## src/rtl/updown_mod_counter.sv

```systemverilog
// Up/down modulo counter (0..MAX) with prescaled enable, sync clear/load, wrap or saturate at limits.
// Outputs change one edge after inputs are sampled; no backpressure, the counter always accepts inputs.
module updown_mod_counter #(
  parameter int WIDTH    = 4,
  parameter int MAX      = 2**WIDTH-1,
  parameter int SATURATE = 0,
  parameter int PRESCALE = 1
) (
  input  logic             clk,
  input  logic             rst,
  input  logic             en,
  input  logic             up,
  input  logic             load,
  input  logic [WIDTH-1:0] load_val,
  input  logic             clear,
  output logic [WIDTH-1:0] count,
  output logic             wrap,
  output logic             sat,
  output logic             at_max,
  output logic             at_min
);

  localparam int               PW      = (PRESCALE > 1) ? $clog2(PRESCALE) : 1;
  localparam logic [WIDTH-1:0] MAX_V   = WIDTH'(MAX);
  localparam logic [PW-1:0]    PS_LAST = PW'(PRESCALE-1);

  logic [PW-1:0]    ps;
  logic [PW-1:0]    ps_nxt;
  logic [WIDTH-1:0] count_nxt;
  logic [WIDTH-1:0] load_clamped;
  logic             wrap_nxt;
  logic             sat_nxt;
  logic             step;

  assign at_max = (count == MAX_V);
  assign at_min = (count == '0);

  assign step         = en && (ps == PS_LAST);
  assign load_clamped = (load_val > MAX_V) ? MAX_V : load_val;

  always_comb begin
    count_nxt = count;
    ps_nxt    = ps;
    wrap_nxt  = 1'b0;
    sat_nxt   = 1'b0;
    if (clear) begin
      count_nxt = '0;
      ps_nxt    = '0;
    end else if (load) begin
      count_nxt = load_clamped;
      ps_nxt    = '0;
    end else if (en) begin
      if (!step) begin
        ps_nxt = ps + PW'(1);
      end else begin
        ps_nxt = '0;
        // Limit compare happens before +1/-1, so the WIDTH-bit arithmetic never overflows.
        if (up) begin
          if (!at_max) begin
            count_nxt = count + WIDTH'(1);
          end else if (SATURATE != 0) begin
            sat_nxt = 1'b1;
          end else begin
            count_nxt = '0;
            wrap_nxt  = 1'b1;
          end
        end else begin
          if (!at_min) begin
            count_nxt = count - WIDTH'(1);
          end else if (SATURATE != 0) begin
            sat_nxt = 1'b1;
          end else begin
            count_nxt = MAX_V;
            wrap_nxt  = 1'b1;
          end
        end
      end
    end
  end

  always_ff @(posedge clk) begin
    if (rst) begin
      count <= '0;
      ps    <= '0;
      wrap  <= 1'b0;
      sat   <= 1'b0;
    end else begin
      count <= count_nxt;
      ps    <= ps_nxt;
      wrap  <= wrap_nxt;
      sat   <= sat_nxt;
    end
  end

endmodule

```

## config.mk

```make
export PLATFORM = asap7
export DESIGN_NAME = updown_mod_counter
export DESIGN_NICKNAME = d
export VERILOG_FILES = /design/src/rtl/updown_mod_counter.sv
export SDC_FILE = /design/constraint.sdc
export NUM_CORES = 1
export LEC_CHECK = 0
export BUFFER_PORTS_ARGS = -buffer_cell BUFx2_ASAP7_75t_R
export CORE_ASPECT_RATIO = 1.1
export CORE_MARGIN = 1
export CORE_UTILIZATION = 30
export CORNER = BC
export CTS_CLUSTER_SIZE = 8
export DETAILED_ROUTE_END_ITERATION = 8
export GPL_ROUTABILITY_DRIVEN = 0
export PLACE_DENSITY_LB_ADDON = 0.12
export SETUP_SLACK_MARGIN = 5.0
export SYNTH_ARGS = -nofsm -noshare
export SYNTH_HDL_FRONTEND = slang
export SYNTH_SLANG_ARGS = --single-unit
```

## constraint.sdc

```tcl
# times in ps, capacitances in fF
create_clock -name clk -period 345 [get_ports clk]
set_clock_uncertainty 15 [all_clocks]
set_input_delay 86.25 -clock clk [delete_from_list [all_inputs] [get_ports clk]]
set_output_delay 86.25 -clock clk [all_outputs]
set_load 2 [all_outputs]
```

* After elaboration in Yosys (flattened, before gate mapping)
Index checks and enable logic that the tools add are counted.
** Storage, ports and cells
- Register bits :: 6
** Operators by class
- Add/subtract/negate cells :: 3
- Equality and inequality tests :: 1
- Multiplexer cells :: 10
- Bitwise logic cells :: 3
- Reduce and logical (&&, ||, !) cells :: 8
** Operators by type and width (count)
- 2-to-1 mux 4 bit :: 6
- OR reduction 5 bit :: 1
- adder 4 x 1 -> 4 bit, second input constant :: 1
- == test 4 bit, second input constant :: 1
- zero test 4 bit :: 1
- 2-to-1 mux 1 bit :: 4
- nonzero test 2 bit :: 2
- subtractor 4 x 1 -> 4 bit, second input constant :: 1
- NOT 1 bit :: 3
- OR reduction 3 bit :: 1
- AND reduction 2 bit :: 1
- OR reduction 2 bit :: 1
- adder 1 bit, second input constant :: 1
- logical AND 1 bit :: 1

* Longest topological paths before layout
Gate-level depths: netlist of the first run.
- Depth after elaboration :: 6
- Depth in mapped cells :: 5
- Depth with buffers taken out :: 4

* Worst setup path before layout of the first run
OpenSTA, ideal clock, no wires.
- Path kind :: input to register
- Start :: input port up
- End :: register count[1]
- Arrival time :: 161.1 ps
- Data required time :: 314.9 ps
- Slack :: 153.8 ps
- Stages :: 4
- Path buffers :: 0
- Path through :: XNOR2x2 XNOR2x2 OA211x2 OA21x2
** Between the ends
- Word-level cells in the longest chain between the ends :: 4
** Ends and longest elaborated chain
- from (decl) :: line 12 : input logic up,
- 2-to-1 mux 4 bit :: line 58 : if (up) begin
- 2-to-1 mux 4 bit :: line 53 : if (!step) begin
- 2-to-1 mux 4 bit :: line 52 : end else if (en) begin
- 2-to-1 mux 4 bit :: line 49 : end else if (load) begin
- to (signal assigned) :: line 88 : count <= count_nxt;
- to (decl) :: line 16 : output logic [WIDTH-1:0] count,
No other way between the ends. The select of a mux whose other input is x is not followed.
A chain may end at the register's enable or synchronous reset.

* Worst setup path after layout of the first run
- Start :: register count[1]
- End :: output port at_max
** Between the ends
- Word-level cells in the longest chain between the ends :: 1
** Ends and longest elaborated chain
- == test 4 bit :: line 35 : assign at_max = (count == MAX_V);
- to (decl) :: line 19 : output logic at_max,
No other way between the ends.

==> results of run 1 <==
[routing by layer]
layer / routed length, µm / track usage (%)
M2: 50 / 7.209
M3: 49 / 5.907
M4: 12 / 2.077
M5: 15 / 4.319
M6: 0 / 0
M7: 0 / 0
[through the flow]
stage,power [mW],area [µm²]
final,0.06905,8.646
after global routing,0.07194,8.646
after CTS,0.06973,8.646
after detailed placement,0.04861,8.427
after global placement,0.04876,8.427
after floorplan,0.04333,6.488
[worst max-delay path, stage by stage, from the launching register on]
cell	delay, ps
DFFHQNx1	54
NOR2x1	16
AND3x2	23
BUFx2	16
[worst paths after layout]
| kind | start | to | slack (ps) | cells after the start |
|---|---|---|---|---|
| worst max-delay path | count[1] | at_max | 108 | 3 |
| worst min-delay path | ps | wrap | 40 | 1 |
| worst max register to register | count[1] | wrap | 178 | 4 |
| worst min register to register | ps | wrap | 40 | 1 |
[layout make-up]
cell class	count	area [µm²]
clock buffers	3	0.2187
multi-input cells	35	4.082
flip-flops and latches	6	1.750
fillers	122	11.43
repair buffers	16	1.166
inverters	9	0.3937
tie cells	1	0.04374
well taps	34	0.9914
[where the power goes]
| group | switching (mW) | total [mW] | internal, mW | leakage, nW |
|---|---|---|---|---|
| sequential | 0.00137 | 0.0290 | 0.0276 | 0.983 |
| clock | 0.00960 | 0.0212 | 0.0116 | 0.130 |
| combinational | 0.00840 | 0.0189 | 0.0105 | 4.07 |
| total | 0.0194 | 0.0690 | 0.0497 | 5.19 |
[cells in the mapped netlist, drive strengths merged]
| master | instances |
|---|---|
| AND2 | 5 |
| AND3 | 4 |
| AND4 | 1 |
| AND5 | 3 |
| AO21 | 1 |
| AO211 | 1 |
| AO32 | 2 |
| BUF | 2 |
| DFFHQN | 6 |
| INV | 9 |
| NAND2 | 3 |
| NOR2 | 2 |
| NOR3 | 1 |
| OA21 | 3 |
| OA211 | 1 |
| OR3 | 1 |
| OR4 | 3 |
| OR5 | 1 |
| TIELO | 1 |
| XNOR2 | 3 |
[logic make-up after synthesis]
logic type             after synthesis  synth area share [%]
buffers and inverters               11                 9.438
flip-flops                           6                 26.97
AND/OR/NAND/NOR                     24                 40.45
XOR/XNOR                             3                 7.416
AO/OA/AOI/OAI                        8                 15.06
other                                1                0.6742
[state kept, by name, indices dropped and copies added, names as in the netlist]
name	flops
wrap	1
ps	1
count	4
==> metrics, run 1 <==
Hold Buf Count CTS 0; # placed instances 101; Core Util, Final 43.06%; Chip Width 6.434 µm; hold crit path type reg2reg; WP data required roughly 240 ps; routed length per instance 1.221 µm; worst slack, placed 133.4 ps; Die H 6.877 µm; port bufs 16; final hold violation count 0; fmax 4217 MHz; GRT overflow 0; Max-slew headroom 84.54%; Row Count 17; Ys Warns 1; most frequent cells in the layout BUFx2 (19), INVx1 (9), DFFHQNx1 (6); Vias 506; initial drt markers 2; Antenna Nets Post-Route 0; wirelength, routed roughly 130 µm; global-route wire length before repair 209 µm; H-tree depth 1; Root Driver BUFx2; Setup Crit Path Kind reg2out; Worst EP arrival 136 ps; crit path capture type output port; Setup TNS Final 0 ps; Max Slew Vio Count 0; Final min period ~240 ps; I/O pin count 18; top cell type by total area after synthesis DFFHQNx1; CTS tree built; commonest non-fill, non-tap cell in the layout BUFx2; mapped cell area 6.488 µm²; Critical Path Source Type flop; Hold Slack 39.74 ps; Finished Layout Cells 104; Area Overhead vs Synth 33.26%; Tightest Pin Transition 49.48 ps; setup ws final 107.9 ps; status completed; CTS Buf Count 3; Pre-Repair DR Iteration Count 2; fraction of layout cells with a size suffix above 1 51.43%; largest net degree at the start of global routing 9; Post-Synthesis Cells 53; Final period util 68.73%; Clock Sinks 6; diode count 0; post-synthesis sequential area ratio 26.97%; Yosys top cell area share between 20 and 30%; worst-case vdd ir drop approximately 1.9 mV; final setup violation count 0; Seq cells post-synth 6; core area around 20 µm²; Area contributors post-synth DFFHQNx1 (27%), XNOR2x2 (7.4%), INVx1 (6.1%); vias per cell 4.865; vias in the first global route 505; syn_area_per_cell 0.1224 µm²; Pwr Density 7986 nW/µm²; Netlist cell types 25; CTS clock-pin slew for the worst setup and hold paths 10 ps; initial core utilization 32.32%; RSZ-0062 raised after global routing no; Die ar. ~44 µm²; Clock Path Buffers 2; static leakage 5.186 nW; HPWL Detailed 104.6 µm; DRC 0; CTS resizes 0; nets 82; Worst Path Max Fanout 7; syn_nets between 60 and 70; Max Cap Viol 0; Post-CTS Setup Inserts 0; clock latency on the worst-skew pair 26 ps; aggregate global-route resource usage roughly 3.9%
Note: power is estimated with default switching activity, not from simulation.
==> inputs of run 2 (changes only) <==
--- a/config.mk
+++ b/config.mk
@@ -5,6 +5,7 @@
 export SDC_FILE = /design/constraint.sdc
 export NUM_CORES = 1
 export LEC_CHECK = 0
+export ABC_AREA = 1
 export BUFFER_PORTS_ARGS = -buffer_cell BUFx2_ASAP7_75t_R
 export CORE_ASPECT_RATIO = 1.1
 export CORE_MARGIN = 1
==> constraint.sdc (replaced) <==
# times in ps, capacitances in fF
create_clock -name clk -period 197 [get_ports clk]
set_clock_uncertainty 15 [all_clocks]
set_input_delay 49.25 -clock clk [delete_from_list [all_inputs] [get_ports clk]]
set_output_delay 49.25 -clock clk [all_outputs]
set_load 2 [all_outputs]
==> run 2 against run 1 <==
  * Critical path depth grew 1
  * Die area grew 14%
  * Highest routed layer unchanged
  * Global-route usage shrank 0.13 points
  * Critical path type unchanged
  * Count of clock-buffer cells in the layout is the same
==> metrics, run 2 <==
Hold Path End count[2] (was wrap); core area 24.65 µm² (was 20.08 µm²); RR Endpoint count[3] (was wrap); top cell type by total area after synthesis DFFHQNx1 (unchanged); aggregate global-route resource usage 3.732% (was 3.863%); Pwr Density 13,110 nW/µm² (was 7986 nW/µm²); H-tree depth 1 (unchanged); global-route wire length before repair 234 µm (was 209 µm); Critical Path Source Type flop (unchanged); I/O pin count 18 (unchanged); vias in the first global route 545 (was 505); Clock Sinks 6 (unchanged); port bufs 16 (unchanged); Vias 565 (was 506); most frequent cells in the layout BUFx2 (18), NAND2x1 (9), BUFx3 (9) (was BUFx2 (19), INVx1 (9), DFFHQNx1 (6)); worst-case vdd ir drop 3.014 mV (was 1.876 mV); Hold Slack 21.69 ps (was 39.74 ps); Worst Path Max Fanout 4 (was 7); Worst EP arrival 125 ps (was 136 ps); HPWL Detailed 115.8 µm (was 104.6 µm); Post-synth top flop DFFHQNx1 (unchanged); Max Slew Vio Count 0 (unchanged); Pre-Repair DR Iteration Count 2 (unchanged); nets 102 (was 82); mapped cell area 7.771 µm² (was 6.488 µm²); Row Count 19 (was 17); Tightest Pin Transition 33.80 ps (was 49.48 ps); Post-Synthesis Cells 65 (was 53); initial drt markers 1 (was 2); static leakage 6.702 nW (was 5.186 nW); Sequential Area 1.750 µm² (unchanged); Regs by FF count count: 4 flops, ps: 1 flops, wrap: 1 flops (unchanged); final hold violation count 0 (unchanged); fmax approximately 5300 MHz; RSZ-0062 raised after global routing yes (was no); CTS Buf Count 3 (unchanged); Setup Crit Path Kind reg2out (unchanged); DRC 0 (unchanged); final setup violation count 0 (unchanged); FF-to-FF Start count[2] (was count[1]); Root Driver BUFx2 (unchanged); Netlist cell types 24 (was 25); initial core utilization 31.52% (was 32.32%); clock latency on the worst-skew pair 26 ps (about the same); diode count 0 (unchanged); CTS tree built (unchanged); WP data required 133 ps (was 244 ps); fill cell total of the finished layout 165 (was 122); multi-input logic area 4.724 µm² (was 4.082 µm²); commonest non-fill, non-tap cell in the layout BUFx2 (unchanged); Synth top cells by count INVx1 (9), NAND2x1 (9), DFFHQNx1 (6), OAI21x1 (6), AOI21x1 (5) (was INVx1 (9), DFFHQNx1 (6), AND2x2 (4)); Area Overhead vs Synth 37.15% (was 33.26%); max FFs per register 4 (unchanged); Reg2Reg Depth 7 (was 4); largest net degree at the start of global routing 9 (unchanged); Final min period 189.6 ps; Chip Width 6.852 µm (was 6.434 µm); status completed (unchanged); M3 Usage GRT 6.566% (was 5.907%); Async SR Flop Fraction 0% (unchanged); Area contributors post-synth DFFHQNx1 (23%), NAND2x1 (10%), OAI21x1 (9.0%) (was DFFHQNx1 (27%), XNOR2x2 (7.4%), INVx1 (6.1%)); WHS Path Cells 3 (was 1); Die ar. 50.27 µm² (was 44.25 µm²); Setup TNS Final 0 ps (unchanged); Final period util 96.22%; wirelength, routed 141 µm (was 127 µm); syn_nets 75 (was 63); Max-slew headroom 89.44% (was 84.54%); routed length per instance 1.102 µm (was 1.221 µm); post-synthesis sequential area ratio 22.51% (was 26.97%); vias per cell 4.414 (was 4.865); fraction of layout cells with a size suffix above 1 47.78% (was 51.43%); Clock Path Buffers 2 (unchanged); busiest grt layer M2 (unchanged); Yosys top cell area share 22.51% (was 26.97%); GRT overflow 0 (unchanged); hold crit path type in2reg (was reg2reg); hold_sp load_val[2] (was ps); M4 Resource Use GR 2.093% (was 2.077%); GR M2 Demand/Resource 7.709% (was 7.209%); Max Cap Viol 0 (unchanged); CTS clock-pin slew for the worst setup and hold paths 10 ps (about the same); setup slack, reg-to-reg 38 ps (was 178 ps); Antenna Nets Post-Route 0 (unchanged); Top reg by flops count (unchanged); crit path capture type output port (unchanged); syn_area_per_cell 0.1196 µm² (was 0.1224 µm²); Seq cells post-synth 6 (unchanged); Ys Warns 1 (unchanged); Die H 7.337 µm (was 6.877 µm)
## run 2: cell count changes after synthesis, moves of 2 or more
cell,before,now
NOR2x2,0,4
AO32x1,2,0
XNOR2x2,3,0
AOI21x1,0,5
NAND2x1,3,9
AND5x1,2,0
NOR2x1,2,4
AND2x2,4,1
XOR2x1,0,2
NAND2x2,0,2
OAI21x1,0,6
INVx2,0,2
## run 2: cell type report
| class | count | area share (%) |
|---|---|---|
| Tie cell | 1 | 0.4104 |
| Sequential cell | 6 | 16.42 |
| Multi-Input combinational cell | 42 | 44.32 |
| Inverter | 13 | 7.387 |
| Clock buffer | 3 | 2.052 |
| Timing Repair Buffer | 25 | 19.02 |
| Tap cell | 38 | 10.40 |
## run 2: stage by stage
| stage | total power, mW | setup WS, ps | cells | instance area, µm² | util [%] |
|---|---|---|---|---|---|
| after global placement | 0.09797 | 25.54 | 119 | 9.827 | 39.86 |
| after floorplan | 0.08912 | 28.33 | 65 | 7.771 | - |
| final | 0.1397 | 7.440 | 128 | 10.66 | 43.23 |
| after global routing | 0.1437 | 3.494 | 128 | 10.66 | 43.23 |
| after CTS | 0.1375 | 5.039 | 125 | 10.32 | 41.87 |
| after detailed placement | 0.09799 | 23.89 | 119 | 9.827 | 39.86 |
## run 2: cells by family after synthesis
logic type | share of synthesized area [%]
XOR/XNOR | 6.567
other | 0.5629
flip-flops | 22.51
buffers and inverters | 16.14
AND/OR/NAND/NOR | 33.96
AO/OA/AOI/OAI | 20.26
## run 2: how the worst max path moves through the flow
stage	cells past startpoint	to	start	slack, ps
2_1_floorplan	3	at_min	count[1]	28
3_3_place_gp	4	at_min	count[2]	26
3_5_place_dp	4	at_min	count[2]	24
4_1_cts	4	at_min	count[2]	5
5_1_grt	4	at_min	count[2]	3
6_report	4	at_min	count[2]	7
## run 2: metal layers
metal | vias to the layer above | routed length (µm) | part of all wire, %
M6 | 0 | 0 | 0
M2 | 281 | 57 | 40
M5 | 0 | 8 | 5.7
M3 | 25 | 64 | 45
M7 | - | 0 | 0
M1 | 246 | - | -
M4 | 13 | 10 | 7.1
## run 2: worst max-delay path, stage by stage (launching register included)
cell      delay (ps)
DFFHQNx1          47
NAND2x1           13
INVx2              8
AND3x1            17
BUFx3             14
## run 2: what timing repair did
item                       in CTS  in global routing
pin swaps                       1                  2
gates resized for setup         1                  3
setup endpoints to repair       2                  2
setup buffers                   3                  3
hold buffers                    0                  0
## run 2: report_power, final
group          switching (mW)  internal [mW]
sequential            0.00182         0.0484
clock                  0.0170         0.0202
combinational          0.0280         0.0242
total                  0.0469         0.0928
==> inputs of run 3 (changes only) <==
--- a/config.mk
+++ b/config.mk
@@ -14,7 +14,6 @@
 export CTS_CLUSTER_SIZE = 8
 export DETAILED_ROUTE_END_ITERATION = 8
 export GPL_ROUTABILITY_DRIVEN = 0
-export PLACE_DENSITY_LB_ADDON = 0.12
 export SETUP_SLACK_MARGIN = 5.0
 export SYNTH_ARGS = -nofsm -noshare
 export SYNTH_HDL_FRONTEND = slang
==> run 3 against run 2 <==
  * Routed wire length is 3.5% lower
  * Worst setup slack worse by 3.5 ps
  * Combinational power shrank 4.4%
  * Flip-flop and latch count stayed put
  * Critical path depth is the same
  * Register-to-register slack worse by 12 ps
  * Clock power is essentially flat
  * Power shrank 1.1%
  * Design area fell by 0.41%
  * First-iteration DRC count down 100%
  * Critical path type unchanged
  * Critical endpoint unchanged
  * Die area is the same
  * Worst hold slack is essentially flat
==> metrics, run 3 (synthesis results as in run 2) <==
fin area 10.61 µm² (was 10.66 µm²); crit path capture type output port (unchanged); core area 24.65 µm² (unchanged); Sequential Power Share 37.0% (was 35.9%); most frequent cells in the layout BUFx2 (18), BUFx3 (10), NAND2x1 (9) (was BUFx2 (18), NAND2x1 (9), BUFx3 (9)); clock power share 26.9% (was 26.7%); Final min period 193.0 ps (was 189.6 ps); GRT overflow 0 (unchanged); initial drt markers 0 (was 1); final setup violation count 0 (unchanged); Switching Share 33.46% (was 33.55%); Worst EP arrival 129 ps (was 125 ps); Vias 593 (was 565); Max Slew Vio Count 0 (unchanged); Top reg by flops count (unchanged); Setup TNS Final 0 ps (unchanged); internal power 0.09190 mW (was 0.09282 mW); Tightest Pin Transition 33.65 ps (was 33.80 ps); Area Overhead vs Synth 36.59% (was 37.15%); Root Driver BUFx2 (unchanged); sw power 0.04622 mW (was 0.04688 mW); initial core utilization 31.52% (unchanged); hold crit path type in2reg (unchanged); Clock Sinks 6 (unchanged); HPWL Detailed 118.3 µm (was 115.8 µm); worst slack, placed 24.33 ps (was 23.89 ps); placed inst area 9.827 µm² (unchanged); Chip Width 6.852 µm (unchanged); CTS Buf Count 3 (unchanged); Gate power share 36.1% (was 37.4%); RSZ-0062 raised after global routing yes (unchanged); Pre-Repair DR Iteration Count 1 (was 2); worst-case vdd ir drop 2.552 mV (was 3.014 mV); routed length per instance 1.063 µm (was 1.102 µm); aggregate global-route resource usage 3.659% (was 3.732%); DRC 0 (unchanged); wirelength, routed 136 µm (was 141 µm); Worst path max stage delay 46 ps (was 47 ps); final hold violation count 0 (unchanged); Die ar. 50.27 µm² (unchanged); CP cell instances NAND2x1, INVx2, AND3x1, BUFx3 (unchanged); global-route wire length before repair 220 µm (was 234 µm); Antenna Nets Post-Route 0 (unchanged); status completed (unchanged); Die H 7.337 µm (unchanged); I/O pin count 18 (unchanged); commonest non-fill, non-tap cell in the layout BUFx2 (unchanged); nets 102 (unchanged); Row Count 19 (unchanged); Setup Crit Path Kind reg2out (unchanged); vias per cell 4.633 (was 4.414); Regs by FF count count: 4 flops, ps: 1 flops, wrap: 1 flops (unchanged); WP data required 133 ps (about the same); Hold Buf Count CTS 0 (unchanged); port bufs 16 (unchanged); CTS clock-pin slew for the worst setup and hold paths 9 ps (was 10 ps); fraction of layout cells with a size suffix above 1 48.89% (was 47.78%); crit path max-delay cell type DFFHQNx1 (unchanged); diode count 0 (unchanged); Worst Path Max Fanout 3 (was 4); Critical Path Source Type flop (unchanged); Final period util 97.98% (was 96.22%); CTS tree built (unchanged); max FFs per register 4 (unchanged); Clock Path Buffers 2 (unchanged); setup ws final 3.988 ps (was 7.440 ps); H-tree depth 1 (unchanged); vias in the first global route 581 (was 545); static leakage 6.608 nW (was 6.702 nW); Pwr Density 13,010 nW/µm² (was 13,110 nW/µm²); Max Cap Viol 0 (unchanged); clock latency on the worst-skew pair 27 ps (was 26 ps); largest net degree at the start of global routing 9 (unchanged); fmax 5181 MHz (was 5275 MHz); Max-slew headroom 89.48% (was 89.44%)
## run 3: cell types whose count changed in the layout (fill, tap and decap cells not counted)
| cell | change |
|---|---|
| DFFHQNx2 | +1 |
| DFFHQNx1 | -1 |
| BUFx6f | -1 |
| BUFx3 | +1 |
## run 3: critical path: cells and delay by family, from the launching register on
family,cells,cell delay [ps]
DFF,1,46
and+or+nand+nor,2,31
buffers and inverters,2,24
## run 3: per-layer routing
metal / wire length [µm] / track usage (%) / part of all wire, % / up-vias
M1: - / - / - / 245
M2: 47 / 5.980 / 35 / 306
M3: 68 / 7.288 / 50 / 27
M4: 8 / 1.530 / 5.9 / 15
M5: 10 / 3.427 / 7.4 / 0
M6: 0 / 0 / 0 / 0
M7: 0 / 0 / 0 / -
## run 3: final timing paths
path | startpoint | end | slack [ps] | cells past startpoint
setup / recovery | count[1] | at_min | 4 | 4
hold / removal | load_val[2] | count[2] | 22 | 3
setup reg to reg | count[0] | count[3] | 26 | 7
hold reg to reg | ps | ps | 31 | 2
## run 3: power by group through the flow
| stage | combinational [mW] | clock, mW | sequential (mW) |
|---|---|---|---|
| finish | 0.0499 | 0.0371 | 0.0512 |
| global route | 0.0521 | 0.0398 | 0.0513 |
| CTS | 0.0485 | 0.0379 | 0.0511 |
| detailed placement | 0.0455 | 0 | 0.0527 |
| global placement | 0.0453 | 0 | 0.0527 |
| floorplan | 0.0371 | 0 | 0.0520 |
## run 3: what timing repair did
action / CTS / global route
pin swaps: 1 / 1
setup buffers: 3 / 3
gates cloned: 0 / 0
gates resized for setup: 2 / 1
endpoints found under the setup margin: 2 / 2
## run 3: layout make-up
cell class	count	area, µm²
inverter	13	0.7873
tie	1	0.04374
timing repair buffer	25	1.968
sequential	6	1.764
tap	38	1.108
fill	149	14.04
clock buffer	3	0.2187
multi-input combinational	42	4.724
## run 3: metrics by stage
| step | cells | total power [mW] | utilization, % | hold WS, ps |
|---|---|---|---|---|
| floorplan | 65 | 0.08912 | - | 28.24 |
| global placement | 119 | 0.09796 | 39.86 | 29.51 |
| detailed placement | 119 | 0.09822 | 39.86 | 30.58 |
| CTS | 125 | 0.1376 | 41.93 | 21.79 |
| global route | 128 | 0.1431 | 43.05 | 21.95 |
| finish | 128 | 0.1381 | 43.05 | 21.66 |
